==> config.mk <==
export PLATFORM = asap7
export DESIGN_NAME = alu
export DESIGN_NICKNAME = d
export VERILOG_FILES = /design/src/rtl/alu.sv
export SDC_FILE = /design/constraint.sdc
export NUM_CORES = 1
export LEC_CHECK = 0
export BUFFER_PORTS_ARGS = -buffer_cell BUFx2_ASAP7_75t_R
export CAP_MARGIN = 20
export CORE_ASPECT_RATIO = 1.4
export CORE_MARGIN = 1
export CORE_UTILIZATION = 50
export CORNER = WC
export CTS_CLUSTER_SIZE = 16
export DETAILED_ROUTE_END_ITERATION = 10
export PLACE_DENSITY = 0.7
export RECOVER_POWER = 50
export SLEW_MARGIN = 25
export SYNTH_ARGS = -nofsm -noshare
export SYNTH_HDL_FRONTEND = slang
export SYNTH_SLANG_ARGS = --single-unit
==> constraint.sdc <==
# times in ps, capacitances in fF
create_clock -name clk -period 1500 [get_ports clk]
set_input_delay 300 -clock clk [delete_from_list [all_inputs] [get_ports clk]]
set_output_delay 300 -clock clk [all_outputs]
set_load 0.5 [all_outputs]
==> src/rtl/alu.sv <==
// alu: EX-stage integer ALU with a registered result and Zero flag (one-cycle latency).
// Defining ALU_OVERFLOW_EN adds a registered signed-overflow output for ADD/SUB.
module alu #(
    parameter int WIDTH = 16
) (
    input  logic             clk,
    input  logic             rst,
    input  logic [2:0]       ALU_control,
    input  logic [WIDTH-1:0] ALU_input_1,
    input  logic [WIDTH-1:0] ALU_input_2,
    input  logic [3:0]       func,
    output logic [WIDTH-1:0] ALU_Result,
`ifdef ALU_OVERFLOW_EN
    output logic             Overflow,
`endif
    output logic             Zero
);

    localparam logic [2:0] CTRL_RTYPE = 3'b000;
    localparam logic [2:0] CTRL_ADD   = 3'b001;
    localparam logic [2:0] CTRL_SUB   = 3'b010;
    localparam logic [2:0] CTRL_AND   = 3'b011;
    localparam logic [2:0] CTRL_OR    = 3'b100;
    localparam logic [2:0] CTRL_SLT   = 3'b101;
    localparam logic [2:0] CTRL_LUI   = 3'b110;
    localparam logic [2:0] CTRL_PASSB = 3'b111;

    localparam logic [3:0] FN_ADD  = 4'b0000;
    localparam logic [3:0] FN_SUB  = 4'b0001;
    localparam logic [3:0] FN_AND  = 4'b0010;
    localparam logic [3:0] FN_OR   = 4'b0011;
    localparam logic [3:0] FN_XOR  = 4'b0100;
    localparam logic [3:0] FN_NOR  = 4'b0101;
    localparam logic [3:0] FN_SLT  = 4'b0110;
    localparam logic [3:0] FN_SLTU = 4'b0111;
    localparam logic [3:0] FN_SLL  = 4'b1000;
    localparam logic [3:0] FN_SRL  = 4'b1001;
    localparam logic [3:0] FN_SRA  = 4'b1010;
    localparam logic [3:0] FN_ROL  = 4'b1011;

    localparam logic [WIDTH-1:0] ZERO_WORD = {WIDTH{1'b0}};

    function automatic logic [WIDTH-1:0] flag_ext(input logic flag_v);
        return {{(WIDTH-1){1'b0}}, flag_v};
    endfunction

    logic [3:0]         shamt_s;
    logic [WIDTH-1:0]   sum_s;
    logic [WIDTH-1:0]   diff_s;
    logic [2*WIDTH-1:0] rol_wide_s;
    logic [WIDTH-1:0]   rol_s;
    logic               slt_s;
    logic               sltu_s;
    logic [WIDTH-1:0]   result_s;

    // Shared arithmetic terms; rotate is the upper half of a doubled operand shifted left.
    always_comb begin
        shamt_s    = ALU_input_2[3:0];
        sum_s      = ALU_input_1 + ALU_input_2;
        diff_s     = ALU_input_1 - ALU_input_2;
        rol_wide_s = {ALU_input_1, ALU_input_1} << shamt_s;
        rol_s      = rol_wide_s[2*WIDTH-1:WIDTH];
        slt_s      = ($signed(ALU_input_1) < $signed(ALU_input_2));
        sltu_s     = (ALU_input_1 < ALU_input_2);
    end

    // Operation decode: ALU_control picks the class, func refines R-type.
    always_comb begin
        result_s = ZERO_WORD;
        case (ALU_control)
            CTRL_RTYPE: begin
                case (func)
                    FN_ADD:  result_s = sum_s;
                    FN_SUB:  result_s = diff_s;
                    FN_AND:  result_s = ALU_input_1 & ALU_input_2;
                    FN_OR:   result_s = ALU_input_1 | ALU_input_2;
                    FN_XOR:  result_s = ALU_input_1 ^ ALU_input_2;
                    FN_NOR:  result_s = ~(ALU_input_1 | ALU_input_2);
                    FN_SLT:  result_s = flag_ext(slt_s);
                    FN_SLTU: result_s = flag_ext(sltu_s);
                    FN_SLL:  result_s = ALU_input_1 << shamt_s;
                    FN_SRL:  result_s = ALU_input_1 >> shamt_s;
                    FN_SRA:  result_s = $signed(ALU_input_1) >>> shamt_s;
                    FN_ROL:  result_s = rol_s;
                    default: result_s = ZERO_WORD;
                endcase
            end
            CTRL_ADD:   result_s = sum_s;
            CTRL_SUB:   result_s = diff_s;
            CTRL_AND:   result_s = ALU_input_1 & ALU_input_2;
            CTRL_OR:    result_s = ALU_input_1 | ALU_input_2;
            CTRL_SLT:   result_s = flag_ext(slt_s);
            CTRL_LUI:   result_s = ALU_input_2 << 4'd8;
            CTRL_PASSB: result_s = ALU_input_2;
            default:    result_s = ZERO_WORD;
        endcase
    end

    // Result and Zero register; Zero derives from the value being captured, not the old one.
    always_ff @(posedge clk or posedge rst) begin
        if (rst) begin
            ALU_Result <= ZERO_WORD;
            Zero       <= 1'b1;
        end else begin
            ALU_Result <= result_s;
            Zero       <= (result_s == ZERO_WORD);
        end
    end

`ifdef ALU_OVERFLOW_EN
    logic add_op_s;
    logic sub_op_s;
    logic ovf_s;

    // Signed overflow: add of like signs, or sub of unlike signs, flipping A's sign.
    always_comb begin
        add_op_s = (ALU_control == CTRL_ADD) || ((ALU_control == CTRL_RTYPE) && (func == FN_ADD));
        sub_op_s = (ALU_control == CTRL_SUB) || ((ALU_control == CTRL_RTYPE) && (func == FN_SUB));
        if (add_op_s) begin
            ovf_s = (ALU_input_1[WIDTH-1] == ALU_input_2[WIDTH-1]) &&
                    (sum_s[WIDTH-1] != ALU_input_1[WIDTH-1]);
        end else if (sub_op_s) begin
            ovf_s = (ALU_input_1[WIDTH-1] != ALU_input_2[WIDTH-1]) &&
                    (diff_s[WIDTH-1] != ALU_input_1[WIDTH-1]);
        end else begin
            ovf_s = 1'b0;
        end
    end

    // Overflow register, captured alongside the result.
    always_ff @(posedge clk or posedge rst) begin
        if (rst) begin
            Overflow <= 1'b0;
        end else begin
            Overflow <= ovf_s;
        end
    end
`endif

endmodule

==> asap7_excerpts/config.mk <==
# From asap7/config.mk (excerpt)
# A value set with ?= is a default, which the design's own settings replace.
export DONT_USE_CELLS          = *x1p*_ASAP7* *xp*_ASAP7*
export DONT_USE_CELLS          += SDF* ICG*
export IO_PLACER_H             ?= M4
export IO_PLACER_V             ?= M5
export MIN_ROUTING_LAYER       ?= M2
export MIN_CLK_ROUTING_LAYER   ?= M4
export MAX_ROUTING_LAYER       ?= M7
==> asap7_excerpts/tech.lef <==
# From asap7/lef/asap7_tech_1x_201209.lef (excerpt)
LAYER M1
  TYPE ROUTING ;
  DIRECTION VERTICAL ;
  PITCH 0.036 ;
  WIDTH 0.018 ;
END M1
LAYER M2
  TYPE ROUTING ;
  DIRECTION HORIZONTAL ;
  WIDTH 0.018 ;
  PITCH 0.045 0.036 ;
END M2
LAYER M3
  TYPE ROUTING ;
  DIRECTION VERTICAL ;
  PITCH 0.036 ;
  WIDTH 0.018 ;
END M3
LAYER M4
  TYPE ROUTING ;
  DIRECTION HORIZONTAL ;
  PITCH 0.048 ;
  WIDTH 0.024 ;
END M4
LAYER M5
  TYPE ROUTING ;
  DIRECTION VERTICAL ;
  PITCH 0.048 ;
  WIDTH 0.024 ;
END M5
LAYER M6
  TYPE ROUTING ;
  DIRECTION HORIZONTAL ;
  PITCH 0.064 ;
  WIDTH 0.032 ;
END M6
LAYER M7
  TYPE ROUTING ;
  DIRECTION VERTICAL ;
  PITCH 0.064 ;
  WIDTH 0.032 ;
  TYPE ROUTING ;
  DIRECTION VERTICAL ;
END M7
# From asap7/lef/asap7sc7p5t_28_R_1x_220121a.lef (excerpt)
SITE asap7sc7p5t
  CLASS CORE ;
  SIZE 0.054 BY 0.270 ;
END asap7sc7p5t
==> asap7_excerpts/setRC.tcl <==
# From asap7/setRC.tcl (excerpt)
# kohm/um and fF/um, for estimates until the routed wires are extracted.
set_layer_rc -layer M2 -resistance 4.62311E-02 -capacitance 1.84542E-01
set_layer_rc -layer M3 -resistance 3.63251E-02 -capacitance 1.53955E-01
set_layer_rc -layer M4 -resistance 2.03083E-02 -capacitance 1.89434E-01
set_layer_rc -layer M5 -resistance 1.93005E-02 -capacitance 1.71593E-01
set_layer_rc -layer M6 -resistance 1.18619E-02 -capacitance 1.76146E-01
set_layer_rc -layer M7 -resistance 1.25311E-02 -capacitance 1.47030E-01
set_wire_rc -signal -resistance 3.23151E-02 -capacitance 1.73323E-01
set_wire_rc -clock -resistance 5.13971E-02 -capacitance 1.44549E-01
==> asap7_excerpts/cells.lib <==
/* An excerpt, not the whole library; the values are those that the flow read. It holds, for a
   selection of cell families, the type with the most instances after synthesis of run 1. Some cells
   of the worst setup path after synthesis of run 1 are included. Delay tables are given for some
   arcs of that path, cut to the rows and columns near its slews and loads. Of an arc's conditions,
   only those that set its delay on the path are kept. Units and nominal conditions, the same in
   each file, are given once. Everything else is left out. */
/* asap7/lib/NLDM/asap7sc7p5t_AO_RVT_SS_nldm_211120.lib.gz */
library (asap7sc7p5t_AO_RVT_SS_nldm_211120) {
  delay_model : table_lookup;
  capacitive_load_unit (1,ff);
  leakage_power_unit : "1pW";
  time_unit : "1ps";
  voltage_unit : "1V";
  nom_temperature : 100;
  nom_voltage : 0.63;
  operating_conditions (PVT_0P63V_100C) {
    process : 1;
    temperature : 100;
    voltage : 0.63;
  }
  lu_table_template (delay_template_7x7_x1) {
    variable_1 : input_net_transition;
    variable_2 : total_output_net_capacitance;
  }
  cell (AO21x1_ASAP7_75t_R) {
    area : 0.08748;
    leakage_power () {
      value : 1595.57;
    }
    pin (Y) {
      direction : output;
      function : "(A1 * A2) + (B)";
      max_capacitance : 46.08;
      timing () {
        related_pin : "A2";
        timing_sense : positive_unate;
        timing_type : combinational;
        cell_rise (delay_template_7x7_x1) {
          index_1 ("10, 20, 40");
          index_2 ("0.72, 1.44");
          values ( \
            "25.9485, 31.1672", \
            "29.2245, 34.4322", \
            "34.8006, 40.0565" \
          );
        }
      }
    }
    pin (A1) {
      direction : input;
      capacitance : 0.514506;
      rise_capacitance : 0.514506;
      fall_capacitance : 0.50706;
    }
    pin (A2) {
      direction : input;
      capacitance : 0.528252;
      rise_capacitance : 0.528014;
      fall_capacitance : 0.528252;
    }
    pin (B) {
      direction : input;
      capacitance : 0.529141;
      rise_capacitance : 0.525341;
      fall_capacitance : 0.529141;
    }
  }
}
/* asap7/lib/NLDM/asap7sc7p5t_INVBUF_RVT_SS_nldm_220122.lib.gz */
library (asap7sc7p5t_INVBUF_RVT_SS_nldm_211120) {
  lu_table_template (delay_template_7x7_x1) {
    variable_1 : input_net_transition;
    variable_2 : total_output_net_capacitance;
  }
  cell (BUFx2_ASAP7_75t_R) {
    area : 0.0729;
    leakage_power () {
      value : 1885.9;
    }
    pin (Y) {
      direction : output;
      function : "A";
      max_capacitance : 92.16;
    }
    pin (A) {
      direction : input;
      capacitance : 0.5065;
      rise_capacitance : 0.5065;
      fall_capacitance : 0.506375;
    }
  }
  cell (BUFx3_ASAP7_75t_R) {
    area : 0.08748;
    pin (Y) {
      direction : output;
      function : "A";
      max_capacitance : 92.16;
      timing () {
        related_pin : "A";
        timing_sense : positive_unate;
        timing_type : combinational;
        cell_rise (delay_template_7x7_x1) {
          index_1 ("5, 10, 20");
          index_2 ("2.88, 5.76, 11.52");
          values ( \
            "25.3873, 32.0785, 44.7256", \
            "27.1437, 33.8478, 46.5008", \
            "30.8771, 37.5719, 50.2205" \
          );
        }
      }
    }
    pin (A) {
      direction : input;
      capacitance : 0.587707;
      rise_capacitance : 0.587656;
      fall_capacitance : 0.587707;
    }
  }
  cell (INVx1_ASAP7_75t_R) {
    area : 0.04374;
    leakage_power () {
      value : 707.158;
    }
    pin (Y) {
      direction : output;
      function : "!A";
      max_capacitance : 46.08;
    }
    pin (A) {
      direction : input;
      capacitance : 0.578766;
      rise_capacitance : 0.578766;
      fall_capacitance : 0.578112;
    }
  }
  cell (INVx2_ASAP7_75t_R) {
    area : 0.05832;
    pin (Y) {
      direction : output;
      function : "!A";
      max_capacitance : 92.16;
      timing () {
        related_pin : "A";
        timing_sense : negative_unate;
        timing_type : combinational;
        cell_fall (delay_template_7x7_x1) {
          index_1 ("20, 40, 80");
          index_2 ("5.76, 11.52");
          values ( \
            "23.8112, 37.7325", \
            "31.5101, 45.5291", \
            "43.3065, 60.842" \
          );
        }
      }
    }
    pin (A) {
      direction : input;
      capacitance : 1.10936;
      rise_capacitance : 1.10936;
      fall_capacitance : 1.10765;
    }
  }
}
/* asap7/lib/NLDM/asap7sc7p5t_OA_RVT_SS_nldm_211120.lib.gz */
library (asap7sc7p5t_OA_RVT_SS_nldm_211120) {
  lu_table_template (delay_template_7x7_x1) {
    variable_1 : input_net_transition;
    variable_2 : total_output_net_capacitance;
  }
  cell (OA211x2_ASAP7_75t_R) {
    area : 0.11664;
    leakage_power () {
      value : 2244.72;
    }
    pin (Y) {
      direction : output;
      function : "(A1 * B * C) + (A2 * B * C)";
      max_capacitance : 92.16;
      timing () {
        related_pin : "A2";
        timing_sense : positive_unate;
        timing_type : combinational;
        cell_rise (delay_template_7x7_x1) {
          index_1 ("5, 10, 20, 40");
          index_2 ("1.44, 2.88, 5.76");
          values ( \
            "37.2844, 43.7591, 54.6589", \
            "38.6386, 45.1171, 56.013", \
            "41.541, 48.0157, 58.9054", \
            "47.8231, 54.2805, 65.1626" \
          );
        }
      }
    }
    pin (A1) {
      direction : input;
      capacitance : 0.452518;
      rise_capacitance : 0.450054;
      fall_capacitance : 0.452518;
    }
    pin (A2) {
      direction : input;
      capacitance : 0.481403;
      rise_capacitance : 0.481403;
      fall_capacitance : 0.480953;
    }
    pin (B) {
      direction : input;
      capacitance : 0.364942;
      rise_capacitance : 0.364942;
      fall_capacitance : 0.359935;
    }
    pin (C) {
      direction : input;
      capacitance : 0.375156;
      rise_capacitance : 0.375156;
      fall_capacitance : 0.368269;
    }
  }
}
/* asap7/lib/NLDM/asap7sc7p5t_SIMPLE_RVT_SS_nldm_211120.lib.gz */
library (asap7sc7p5t_SIMPLE_RVT_SS_nldm_211120) {
  lu_table_template (delay_template_7x7_x1) {
    variable_1 : input_net_transition;
    variable_2 : total_output_net_capacitance;
  }
  cell (AND4x1_ASAP7_75t_R) {
    area : 0.10206;
    pin (Y) {
      direction : output;
      function : "(A * B * C * D)";
      max_capacitance : 46.08;
      timing () {
        related_pin : "B";
        timing_sense : positive_unate;
        timing_type : combinational;
        cell_rise (delay_template_7x7_x1) {
          index_1 ("20, 40, 80");
          index_2 ("0.72, 1.44");
          values ( \
            "44.5637, 51.158", \
            "49.3543, 55.7968", \
            "57.5649, 64.2542" \
          );
        }
      }
    }
    pin (A) {
      direction : input;
      capacitance : 0.553061;
      rise_capacitance : 0.552403;
      fall_capacitance : 0.553061;
    }
    pin (B) {
      direction : input;
      capacitance : 0.510941;
      rise_capacitance : 0.510941;
      fall_capacitance : 0.502132;
    }
    pin (C) {
      direction : input;
      capacitance : 0.507309;
      rise_capacitance : 0.507309;
      fall_capacitance : 0.496968;
    }
    pin (D) {
      direction : input;
      capacitance : 0.526481;
      rise_capacitance : 0.526481;
      fall_capacitance : 0.514802;
    }
  }
  cell (MAJx2_ASAP7_75t_R) {
    area : 0.13122;
    pin (Y) {
      direction : output;
      function : "(A * B) + (A * C) + (B * C)";
      max_capacitance : 92.16;
      timing () {
        related_pin : "C";
        timing_sense : positive_unate;
        timing_type : combinational;
        when : "(!A * B)";
        cell_fall (delay_template_7x7_x1) {
          index_1 ("10, 20, 40");
          index_2 ("1.44, 2.88, 5.76");
          values ( \
            "42.5983, 48.054, 56.9269", \
            "45.5792, 51.0205, 59.9099", \
            "50.9122, 56.3438, 65.2047" \
          );
        }
      }
    }
    pin (A) {
      direction : input;
      capacitance : 0.55588;
      rise_capacitance : 0.555594;
      fall_capacitance : 0.55588;
    }
    pin (B) {
      direction : input;
      capacitance : 1.04623;
      rise_capacitance : 1.03783;
      fall_capacitance : 1.04623;
    }
    pin (C) {
      direction : input;
      capacitance : 0.882621;
      rise_capacitance : 0.882621;
      fall_capacitance : 0.880914;
    }
  }
  cell (OR4x1_ASAP7_75t_R) {
    area : 0.10206;
    pin (Y) {
      direction : output;
      function : "(A) + (B) + (C) + (D)";
      max_capacitance : 46.08;
      timing () {
        related_pin : "D";
        timing_sense : positive_unate;
        timing_type : combinational;
        cell_fall (delay_template_7x7_x1) {
          index_1 ("10, 20, 40, 80");
          index_2 ("0.72, 1.44, 2.88");
          values ( \
            "57.9101, 64.2198, 74.318", \
            "59.705, 66.0229, 76.118", \
            "62.8918, 69.2171, 79.3043", \
            "68.3739, 74.7798, 84.9038" \
          );
        }
      }
    }
    pin (A) {
      direction : input;
      capacitance : 0.553988;
      rise_capacitance : 0.553988;
      fall_capacitance : 0.55117;
    }
    pin (B) {
      direction : input;
      capacitance : 0.50988;
      rise_capacitance : 0.503481;
      fall_capacitance : 0.50988;
    }
    pin (C) {
      direction : input;
      capacitance : 0.505853;
      rise_capacitance : 0.497947;
      fall_capacitance : 0.505853;
    }
    pin (D) {
      direction : input;
      capacitance : 0.524946;
      rise_capacitance : 0.515291;
      fall_capacitance : 0.524946;
    }
  }
}
### Word level (Yosys, flattened, before mapping)

Index checks and enable logic that the tools add are counted.

| storage, ports and cells | value |
|---|---|
| register bits after elaboration | 17 |
| input port bits | 41 |
| output and inout port bits | 17 |
| word-level logic and storage cells | 37 |

| operators by class | value |
|---|---|
| $add $sub $neg | 2 |
| order comparisons | 2 |
| equal/unequal tests | 18 |
| shift operators | 4 |
| muxes and demuxes | 2 |
| bitwise operators | 4 |
| reductions and logical operators | 3 |

Operators by type and width:

| kind | number |
|---|---|
| 16-bit one-hot mux with 12 select lines | 1 |
| 16-bit one-hot mux with 8 select lines | 1 |
| 16-bit < comparator | 2 |
| 32-bit by 4-bit << shifter with 32-bit output | 1 |
| 16-bit adder | 1 |
| 16-bit bitwise AND | 1 |
| 4-bit by 3-bit == test with 1-bit output (second input constant) | 4 |
| 4-bit == test (second input constant) | 4 |
| 16-bit zero test | 1 |
| 16-bit inverter | 1 |
| 16-bit bitwise OR | 1 |
| 16-bit by 4-bit << shifter with 16-bit output | 1 |
| 16-bit by 4-bit >> shifter with 16-bit output | 1 |
| 16-bit by 4-bit >>> shifter with 16-bit output | 1 |
| 16-bit subtractor | 1 |
| 16-bit bitwise XOR | 1 |
| 3-bit == test (second input constant) | 4 |
| 4-bit by 2-bit == test with 1-bit output (second input constant) | 2 |
| 3-bit by 2-bit == test with 1-bit output (second input constant) | 2 |
| 4-bit by 1-bit == test with 1-bit output (second input constant) | 1 |
| 4-bit zero test | 1 |
| 3-bit by 1-bit == test with 1-bit output (second input constant) | 1 |
| 3-bit zero test | 1 |

### Logic depth before layout (Yosys ltp)

Gate-level depths: netlist of run 1.

| logic depth | value |
|---|---|
| depth after elaboration | 5 |
| depth in mapped cells | 18 |
| mapped depth without buffers | 17 |

### Least setup slack after synthesis of run 1

Ideal clock, no wire load.

| timing | value |
|---|---|
| path type | in2reg |
| from | input ALU_input_1[2] |
| to | register Zero |
| library setup time | 36.0 ps |
| arrival | 1031.3 ps |
| data required time | 1464.0 ps |
| slack | 432.7 ps |
| stages on the path | 18 |
| path buffers | 1 |
| cells stage by stage | BUFx3 INVx2 AO21x1 OA222x2 OA21x2 OA31x2 OR4x1 AND3x1 MAJx2 MAJx2 FAx1 OA33x2 OA21x2 OA211x2 OA211x2 AO21x1 AND4x1 AND4x2 |

| between the ends | value |
|---|---|
| word-level cells in the longest chain between the ends | 5 |
| elaborated cells on any way between the ends | 15 |

RTL lines:

| what | RTL line | source |
|---|---|---|
| start, declared | 9 | `input logic [WIDTH-1:0] ALU_input_1,` |
| parallel branches: the longest is 3 deep, another holds 16-bit subtractor | - |  |
| 16-bit one-hot mux with 8 select lines * | 70 | `case (ALU_control)` |
| 16-bit zero test * | 106 | `Zero <= (result_s == ZERO_WORD);` |
| end signal, assigned | 106 |  |
| end, declared | 16 | `output logic Zero` |

Every way passes the cells marked *.

### Worst setup path after layout of run 1

| timing | value |
|---|---|
| from | input ALU_input_2[3] |
| to | register Zero |

| between the ends | value |
|---|---|
| word-level cells in the longest chain between the ends | 5 |
| elaborated cells on any way between the ends | 15 |

RTL lines:

| what | RTL line | source |
|---|---|---|
| start, declared | 10 | `input logic [WIDTH-1:0] ALU_input_2,` |
| parallel branches: the longest is 3 deep, another holds 16-bit subtractor | - |  |
| 16-bit one-hot mux with 8 select lines * | 70 |  |
| 16-bit zero test * | 106 |  |

Marked as above.

### The excerpt's cells in the synthesized netlist of run 1

Instances and area:

| cell type | number | area (um2) |
|---|---|---|
| AO21x1 | 85 | 7.436 |
| BUFx2 | 72 | 5.249 |
| INVx1 | 71 | 3.106 |
| OA211x2 | 66 | 7.698 |
| MAJx2 | 27 | 3.543 |
| OR4x1 | 23 | 2.347 |
| BUFx3 | 11 | 0.962 |
| AND4x1 | 10 | 1.021 |
| INVx2 | 5 | 0.292 |
| other types (40) | 511 | 64.327 |
| all cells | 881 | 95.980 |

### Slew, load and delay along the worst setup path after synthesis of run 1

Ideal clock, no wire load.

| start of the path | value |
|---|---|
| path type | in2reg |
| input arrival | 300.0 ps |

Arcs:

| cell type | pins | edge in and out | slew at the input (ps) | load (fF) | arc delay (ps) |
|---|---|---|---|---|---|
| BUFx3 | A->Y | rise->rise | 0.0 | 7.56 | 34.3 |
| INVx2 | A->Y | rise->fall | 41.7 | 5.84 | 32.2 |
| AO21x1 | A2->Y | fall->fall | 36.3 | 0.47 | 35.9 |
| OA222x2 | C2->Y | fall->fall | 13.3 | 1.32 | 50.0 |
| OA21x2 | A2->Y | fall->fall | 20.7 | 2.32 | 43.7 |
| OA31x2 | A3->Y | fall->fall | 22.2 | 1.96 | 42.6 |
| OR4x1 | D->Y | fall->fall | 23.1 | 0.50 | 58.3 |
| AND3x1 | C->Y | fall->fall | 20.1 | 1.65 | 32.7 |
| MAJx2 | C->Y | fall->fall | 21.4 | 0.88 | 43.9 |
| MAJx2 | C->Y | fall->fall | 16.6 | 1.40 | 44.4 |
| FAx1 | CI->CON | fall->rise | 19.7 | 0.96 | 35.1 |
| OA33x2 | A2->Y | rise->rise | 61.2 | 0.53 | 46.8 |
| OA21x2 | B->Y | rise->rise | 15.6 | 0.48 | 30.3 |
| OA211x2 | A2->Y | rise->rise | 13.7 | 0.38 | 34.9 |
| OA211x2 | C->Y | rise->rise | 15.6 | 0.53 | 37.8 |
| AO21x1 | A2->Y | rise->rise | 16.6 | 1.44 | 33.3 |
| AND4x1 | B->Y | rise->rise | 27.1 | 0.52 | 44.5 |
| AND4x2 | D->Y | rise->rise | 20.4 | 0.53 | 50.7 |

| end of the path | value |
|---|---|
| arrival | 1031.3 ps |
| data required time | 1464.0 ps |
| slack | 432.7 ps |

==> results of run 1 <==
[path summary, 6_finish.rpt]
path                       slack [ps]  cells past startpoint             end            from
min in group clk                  313                      4   ALU_Result[7]  ALU_input_1[7]
hold / removal                    277                      2  ALU_Result[14]             rst
max in group asynchronous        1132                      2            Zero             rst
setup / recovery                  409                     18            Zero  ALU_input_2[3]
[state kept, by name, indices dropped and copies added, names as in the netlist]
register and count:
ALU_Result 16, Zero 1
[report_power, final]
| part | internal [mW] | leakage (nW) | switching, mW |
|---|---|---|---|
| Clock | 0.00499 | 9.19 | 0.00313 |
| Sequential | 0.0103 | 38.8 | 0.000410 |
| Combinational | 0.0298 | 931 | 0.0328 |
| Total | 0.0452 | 979 | 0.0364 |
[layout by cell type, fill, tap and decap left out, types with 15 or more instances in the layout]
cell type,netlist,routed
BUFx2,72,62
AO21x1,85,85
DFFASRHQNx1,17,17
XNOR2x2,38,38
NOR2x1,15,15
OA21x2,52,52
AND3x1,31,31
OAI21x1,19,19
OA211x2,66,66
AO32x1,19,19
INVx1,71,71
AOI21x1,15,15
AND2x2,43,43
TIEHIx1,1,17
OR4x1,23,23
AO22x1,25,25
AOI22x1,19,19
NAND2x1,62,62
MAJx2,27,27
OR3x1,50,50
XOR2x2,20,20
[kinds of logic (layout without fill, tap and decap cells)]
logic type / after synthesis / count (layout) / share of synthesized area
flip-flops: 17 / 17 / 0.0671
AO/OA/AOI/OAI: 355 / 355 / 0.440
XOR/XNOR: 59 / 59 / 0.0987
AND/OR/NAND/NOR: 255 / 255 / 0.242
adder cells (fa/ha/maj): 30 / 30 / 0.0433
buffers and inverters: 164 / 146 / 0.108
other: 1 / 17 / 0.000456
[worst max-delay path: stages]
cell and delay (ps):
BUFx2 30, INVx1 85, NAND2x1 56, MAJx2 53
OA21x2 34, OA31x2 48, OR4x1 60, AND3x1 34
MAJx2 45, MAJx2 45, FAx1 41, OA33x2 51
OA21x2 32, OA211x2 37, OA211x2 42, AO21x1 38
AND4x1 46, AND4x2 52
[metal layers]
layer | vias up | part of all wire | track usage
M1 | 3242 | - | -
M2 | 4913 | 0.30 | 0.266
M3 | 720 | 0.55 | 0.323
M4 | 143 | 0.090 | 0.0149
M5 | 0 | 0.065 | 0.0557
M6 | 0 | 0 | 0
M7 | - | 0 | 0
[through the flow]
stage | instance area (sq um) | hold WS (ps) | total power, mW | cells
2_1_floorplan | 96.7 | 327 | 0.0653 | 897
3_3_place_gp | 97.9 | 361 | 0.0732 | 993
3_5_place_dp | 97.9 | 362 | 0.0735 | 993
4_1_cts | 98.4 | 279 | 0.0815 | 997
5_1_grt | 98.6 | 285 | 0.0848 | 999
6_report | 98.6 | 277 | 0.0826 | 999
[layout make-up]
cell class / count / area [sq um]
clock buffer: 4 / 0.510
fill: 1107 / 90.3
inverter: 76 / 3.40
multi-input combinational: 699 / 79.1
sequential: 17 / 6.44
tap: 120 / 3.50
tie: 17 / 0.744
timing repair buffer: 66 / 4.96
==> parameters.txt, run 1 <==
Parameter                              Value

Placed design
  Final weighted congestion in routability-driven placement    0.687
  Worst slack at placement    ~340 ps
  Half-perimeter wire length of the detailed placement result    2360 microns
  Number of buffers inserted by port buffering    between 50 and 60

Logic synthesis
  Main area contributors after synthesis    OA211x2, AO21x1, DFFASRHQNx1
  Register bit count reported by yosys    17
  Post-synth ARST share    1.00
  Commonest cells in the netlist    AO21x1, BUFx2, INVx1
  Most common flop cell mapped by yosys    DFFASRHQNx1
  Area share of the largest cell type after synthesis    0.0802
  Synth Warn #    1
  Area leader, netlist    OA211x2
  Sequential fraction of the synthesis area    0.0671
  Area of the mapped netlist    between 90 and 100 sq um
  Synthesized netlist cell count    a little under 900
  Mean instance size in the synthesized netlist    0.109 sq um
  Most frequent cell after synthesis    AO21x1
  Unique masters post-synth    49

Drt
  Total number of vias    9018
  Initial DRC Count    around 250
  Antenna violation net count after detailed routing    0
  Routed wire length on M4    269 microns
  Routed wire length on M3    approximately 1600 microns
  DR vias/cell    9.03
  Routed WL per cell    between 2 and 3 microns
  Total DRC errors in the routed layout    0
  Length of routed wiring on M2    894 microns
  First-pass detailed-route iteration total    4
  DRT Wirelength    2990 microns

Clock tree
  Max Root-Sink Buffers    2
  Number of clock sinks seen by CTS    17
  Clock edge transition at the registers on the reported setup and hold paths    29 ps
  Maximum level of the CTS H-tree    1
  Inserted Clock Buffers    3
  CTS root buf    BUFx4
  Number of buffers inserted by post-CTS setup repair    0
  Number of gates resized after CTS    0
  TritonCTS clock tree    built
  Hold-fix buffer count after cts    0

Pwr
  Leakage power summed over all cells    979 nW
  IR drop worst, VDD    between 0.0002 and 0.0003 V
  Total power divided by cell area    approximately 840 nW/um^2

Die
  Die outline width    13.7 microns
  Total I/O pin count    58
  Die Footprint    252 sq um
  Core footprint    roughly 190 sq um
  Vertical die dimension    18.4 microns
  Initial core utilization    0.508
  # rows    60

STA
  Clock period minus worst slack    1091 ps
  Total count of hold-check failures in the final report    0
  Least-Margin Pin Slew    between 200 and 250 ps
  Max Freq    0.917 GHz
  Final number of setup-violating endpoints    0
  Setup repair after global routing missed its margin    no
  Number of pins exceeding their max-slew limit in the final report    0
  Crit share post-route    0.727
  Remaining max-slew budget at the tightest pin    0.319
  Worst path setup slack after routing    409 ps
  Final sum of negative setup slack    0 ps

Critical path
  Critical path class    input pin to flip-flop
  Startpoint types    input pin
  Data arrival time at the worst-slack endpoint    1135 ps
  Maximum net fanout on the critical path    15
  Data required time of the critical path    about 1500 ps
  Critical Path Sink Type    flip-flop

GRT
  Overall global routing resource usage    0.137
  Wire length of the first global-routing pass    4390 microns
  Vias in the first global route    about 7900
  Pin count of the biggest net entering global routing    54
  Global-route congestion overflow total    0

Finish
  Synthesis-to-finish area growth    2.78%
  Share of layout cells above drive strength 1    0.418
  Number of inserted diodes    0
  Number of nets at the end of the flow    924
  Post-layout utilization of the core    0.522

Worst hold path
  Hold WC Path Type    input pin to async pin

Status
  Outcome    finished clean

Run
  Max Cap Violations    0
No activity file was read; power rests on OpenSTA's default activity.
==> inputs of run 2 (changes only) <==
==> constraint.sdc (replaced) <==
# times in ps, capacitances in fF
create_clock -name clk -period 1040 [get_ports clk]
set_input_delay 208 -clock clk [delete_from_list [all_inputs] [get_ports clk]]
set_output_delay 208 -clock clk [all_outputs]
set_load 0.5 [all_outputs]
==> run 2 against run 1 <==
Net effect:
- final cell count is 2.1% higher
- clock power grew 11%
- non-clock buffer count grew 21
- routed wire length is 0.30% lower
- global-route usage fell by 0.095 points
- critical endpoint unchanged
- largest power group unchanged
==> parameters.txt, run 2 (same netlist as run 1, synthesis figures left out) <==
Parameter                              Value

Status
  Outcome    finished clean

Drt
  Antenna violation net count after detailed routing    0
  DRT Wirelength    2980 microns
  Initial DRC Count    216
  Routed WL per cell    2.92 microns
  Total DRC errors in the routed layout    0
  First-pass detailed-route iteration total    6
  Total number of vias    9212
  Routed wire length on M4    330 microns
  Routed wire length on M3    1640 microns
  DR vias/cell    9.03
  Length of routed wiring on M2    849 microns

Clock tree
  CTS root buf    BUFx4
  Number of buffers inserted by post-CTS setup repair    0
  Inserted Clock Buffers    3
  Number of gates resized after CTS    0
  Clock edge transition at the registers on the reported setup and hold paths    29 ps
  Hold-fix buffer count after cts    0
  TritonCTS clock tree    built
  Max Root-Sink Buffers    2
  Maximum level of the CTS H-tree    1
  Number of clock sinks seen by CTS    17

Placed design
  Number of buffers inserted by port buffering    57
  Post-place instance area    between 90 and 100 sq um
  Final weighted congestion in routability-driven placement    0.695
  Half-perimeter wire length of the detailed placement result    2360 microns

Finish
  Number of inserted diodes    0
  Share of layout cells above drive strength 1    0.431
  Number of nets at the end of the flow    945
  Multi-input gate area in the final layout    about 79 sq um
  Max reg flops    16
  Commonest cells after routing, fill and taps aside    AO21x1, BUFx2, INVx1, OA211x2, NAND2x1
  Synthesis-to-finish area growth    4.36%
  FILL cells    1151
  Register area    6.44 sq um
  Registers with the most flip-flops    ALU_Result (16), Zero (1)
  Most flops, register    ALU_Result
  Commonest non-fill, non-tap cell in the layout    AO21x1
  Finished Cell Area    100 sq um

Pwr
  Leakage power summed over all cells    998 nW
  IR drop worst, VDD    between 0.0003 and 0.0004 V
  Sw frac    0.447
  Switching Power    0.0523 mW
  Total power divided by cell area    1170 nW/um^2
  Internal power summed over all cells    between 0.06 and 0.07 mW
  Clock network fraction of design power    0.077
  Share of power burned in registers    0.133
  Combinational fraction of design power    0.790

Critical path
  Critical Path Sink Type    flip-flop
  Data required time of the critical path    1083 ps
  Critical path class    input pin to flip-flop
  Data arrival time at the worst-slack endpoint    ~970 ps
  Startpoint types    input pin
  Maximum net fanout on the critical path    10

STA
  Max Freq    between 1 and 1.5 GHz
  Number of pins exceeding their max-slew limit in the final report    0
  Total count of hold-check failures in the final report    0
  Setup repair after global routing missed its margin    no
  Remaining max-slew budget at the tightest pin    0.208
  Clock period minus worst slack    around 900 ps
  Least-Margin Pin Slew    253 ps
  Final number of setup-violating endpoints    0
  Crit share post-route    0.889
  Final sum of negative setup slack    0 ps

Die
  # rows    60
  Total I/O pin count    between 50 and 60
  Core footprint    189 sq um
  Die Footprint    about 250 sq um
  Initial core utilization    0.508
  Vertical die dimension    18.4 microns
  Die outline width    13.7 microns

GRT
  Global-route congestion overflow total    0
  Pin count of the biggest net entering global routing    91
  Vias in the first global route    slightly below 8000
  Overall global routing resource usage    0.137
  Wire length of the first global-routing pass    4360 microns

Run
  Max Cap Violations    0

Worst hold path
  Hold WC Path Type    input pin to async pin
## run 2: critical path, stage by stage
cell,delay [ps]
BUFx2,24
INVx2,26
AO21x1,37
OA222x2,53
OA21x2,47
OA31x2,49
OR4x1,61
AND3x1,35
MAJx2,46
MAJx2,45
FAx1,38
OA33x2,50
OA21x2,32
OA211x2,36
OA211x2,42
AO21x1,37
AND4x1,46
AND4x2,52
## run 2: power groups by stage
stage | clock network, mW | logic, mW | registers, mW
floorplan | 0 | 0.0779 | 0.0158
global placement | 0 | 0.0903 | 0.0159
detailed placement | 0 | 0.0907 | 0.0159
CTS | 0.00902 | 0.0909 | 0.0156
global route | 0.00940 | 0.0951 | 0.0156
finish | 0.00901 | 0.0923 | 0.0156
## run 2: how the worst max path moves through the flow
stage / start / end / slack (ps) / depth (start not counted)
floorplan: ALU_input_1[2] / Zero / 65 / 18
global placement: ALU_input_1[2] / Zero / 51 / 18
detailed placement: ALU_input_1[2] / Zero / 43 / 18
CTS: ALU_input_1[2] / Zero / 122 / 18
global route: ALU_input_1[2] / Zero / 102 / 18
finish: ALU_input_1[2] / Zero / 115 / 18
## run 2: cell type report
type,instances,share of cell area
Clock buffer,4,0.00378
Timing Repair Buffer,87,0.0659
Multi-Input combinational cell,699,0.790
Sequential cell,17,0.0643
Tie cell,17,0.00742
Inverter,76,0.0339
Tap cell,120,0.0349
## run 2: metrics by stage
stage / cells / setup WS [ps] / hold WS (ps) / util / power, mW
5_1_grt: 1020 / 102 / 196 / 0.530 / 0.120
2_1_floorplan: 897 / 64.7 / 235 / - / 0.0937
3_5_place_dp: 1014 / 43.1 / 270 / 0.527 / 0.107
4_1_cts: 1018 / 122 / 189 / 0.529 / 0.116
3_3_place_gp: 1014 / 50.7 / 269 / 0.527 / 0.106
6_report: 1020 / 115 / 186 / 0.530 / 0.117
## run 2: metal layers
layer | up-vias | global-route usage | part of all wire
M1 | 3284 | - | -
M2 | 5001 | 0.264 | 0.28
M3 | 806 | 0.327 | 0.55
M4 | 121 | 0.0149 | 0.11
M5 | 0 | 0.0473 | 0.054
M6 | 0 | 0 | 0
M7 | - | 0 | 0
==> inputs of run 3 (changes only) <==
--- a/config.mk
+++ b/config.mk
@@ -13,6 +13,7 @@
 export CORNER = WC
 export CTS_CLUSTER_SIZE = 16
 export DETAILED_ROUTE_END_ITERATION = 10
+export GPL_TIMING_DRIVEN = 0
 export PLACE_DENSITY = 0.7
 export RECOVER_POWER = 50
 export SLEW_MARGIN = 25
==> run 3 against run 2 <==
Net effect:
- via count increased by 3.3%
- critical path depth up 1
- total power rose by 5.7%
- first-iteration DRC count grew 35%
- global-route usage rose by 1.6 points
- largest cell class unchanged
==> parameters.txt, run 3 (same netlist as run 1, synthesis figures left out) <==
Parameter                              Value

Pwr
  Internal power summed over all cells    0.0679 mW
  Total power divided by cell area    about 1200 nW/um^2
  Share of power burned in registers    0.126
  IR drop worst, VDD    0.000352 V
  Sw frac    0.443
  Combinational fraction of design power    0.778
  Clock network fraction of design power    0.096
  Leakage power summed over all cells    roughly 1100 nW
  Overall power after layout    approximately 0.12 mW
  Switching Power    0.0547 mW

Critical path
  Worst path slowest cell    OR4x1
  Maximum net fanout on the critical path    8
  Largest stage delay on the critical path    63 ps
  Critical path class    input pin to flip-flop
  Critical path, cell by cell    BUFx2, BUFx3, INVx2, AO21x1, OA222x2, OA21x2, OA31x2, OR4x1, AND3x1, MAJx2, MAJx2, FAx1, OA33x2, OA21x2, OA211x2, OA211x2, AO21x1, AND4x1, AND4x2
  Startpoint types    input pin
  Critical Path Sink Type    flip-flop
  Data required time of the critical path    1085 ps
  Data arrival time at the worst-slack endpoint    1059 ps

Finish
  Commonest non-fill, non-tap cell in the layout    BUFx2
  Share of layout cells above drive strength 1    0.455
  Registers with the most flip-flops    ALU_Result (16), Zero (1)
  Number of nets at the end of the flow    between 900 and 1000
  Synthesis-to-finish area growth    7.87%
  Max reg flops    16
  Commonest cells after routing, fill and taps aside    BUFx2, AO21x1, INVx1, OA211x2, NAND2x1
  Most flops, register    ALU_Result
  Number of inserted diodes    0

Drt
  First-pass detailed-route iteration total    4
  Antenna violation net count after detailed routing    0
  DRT Wirelength    between 3000 and 4000 microns
  Routed WL per cell    3.14 microns
  Total DRC errors in the routed layout    0
  DR vias/cell    8.98
  Total number of vias    9517
  Initial DRC Count    291

STA
  Setup repair after global routing missed its margin    no
  Worst path setup slack after routing    25.1 ps
  Clock period minus worst slack    between 1000 and 1500 ps
  Final number of setup-violating endpoints    0
  Max Freq    0.985 GHz
  Number of pins exceeding their max-slew limit in the final report    0
  Remaining max-slew budget at the tightest pin    0.356
  Crit share post-route    0.976
  Total count of hold-check failures in the final report    0
  Least-Margin Pin Slew    206 ps

GRT
  Overall global routing resource usage    0.152
  Global-route congestion overflow total    0
  Wire length of the first global-routing pass    4750 microns
  Pin count of the biggest net entering global routing    18
  Vias in the first global route    8236

Worst hold path
  Hold WC Path Type    input pin to async pin

Run
  Max Cap Violations    0

Clock tree
  Hold-fix buffer count after cts    0
  Max Root-Sink Buffers    2
  Inserted Clock Buffers    3
  Number of clock sinks seen by CTS    17
  Number of buffers inserted by post-CTS setup repair    0
  CTS root buf    BUFx4
  Clock edge transition at the registers on the reported setup and hold paths    30 ps
  Maximum level of the CTS H-tree    1
  Number of gates resized after CTS    0
  TritonCTS clock tree    built

Placed design
  Number of buffers inserted by port buffering    39
  Final weighted congestion in routability-driven placement    0.669
  Worst slack at placement    -43.0 ps
  Half-perimeter wire length of the detailed placement result    between 2000 and 3000 microns

Die
  Total I/O pin count    58
  # rows    60
  Vertical die dimension    18.4 microns
  Die outline width    13.7 microns
  Initial core utilization    0.508
  Core footprint    189 sq um
  Die Footprint    252 sq um

Status
  Outcome    finished clean
run 3: cell types whose count changed in the layout (fill, tap and decap cells not counted), sizes merged:
cell | before | now
BUF | 91 | 131
run 3: layer usage:
metal	vias to the layer above	GRT usage	wire length [microns]
M2	5105	0.282	930
M1	3365	-	-
M6	0	0	3
M4	181	0.0222	358
M5	2	0.0673	240
M7	-	0	0
M3	864	0.360	1800
run 3: final timing paths:
path                                start            end  slack (ps)  cells after the start
setup / recovery           ALU_input_1[1]           Zero          25                     19
hold / removal                        rst  ALU_Result[8]         184                      2
min in group clk           ALU_input_2[7]  ALU_Result[7]         222                      4
max in group asynchronous             rst           Zero         764                      2
run 3: metrics by stage:
step	hold WS, ps	utilization	std cells	area (sq um)	setup TNS (ps)
floorplan	235	-	897	96.7	0
global placement	269	0.545	1056	103	-41.2
detailed placement	271	0.545	1056	103	-43.0
CTS	188	0.548	1060	104	0
global route	191	0.548	1060	104	0
finish	184	0.548	1060	104	0
run 3: cell type report:
type | count | area (sq um)
Buffer | 88 | 7.00
Clock buffer | 4 | 0.510
Fill cell | 1173 | 85.4
Inverter | 76 | 3.40
Multi-Input combinational cell | 699 | 79.1
Sequential cell | 17 | 6.44
Tap cell | 120 | 3.50
Tie cell | 17 | 0.744
Timing Repair Buffer | 39 | 2.84
run 3: power groups by stage:
stage	combinational (mW)	clock (mW)	sequential (mW)
2_1_floorplan	0.0779	0	0.0158
3_3_place_gp	0.0940	0	0.0159
3_5_place_dp	0.0943	0	0.0159
4_1_cts	0.0944	0.0119	0.0156
5_1_grt	0.0987	0.0121	0.0157
6_report	0.0962	0.0118	0.0156
run 3: critical path, delay by kind of cell:
kind | cells | cell delay (ps)
AOI/OAI and AO/OA | 9 | 393
adders and majority gates | 3 | 135
and+or+nand+nor | 4 | 207
buffers and inverters | 3 | 111
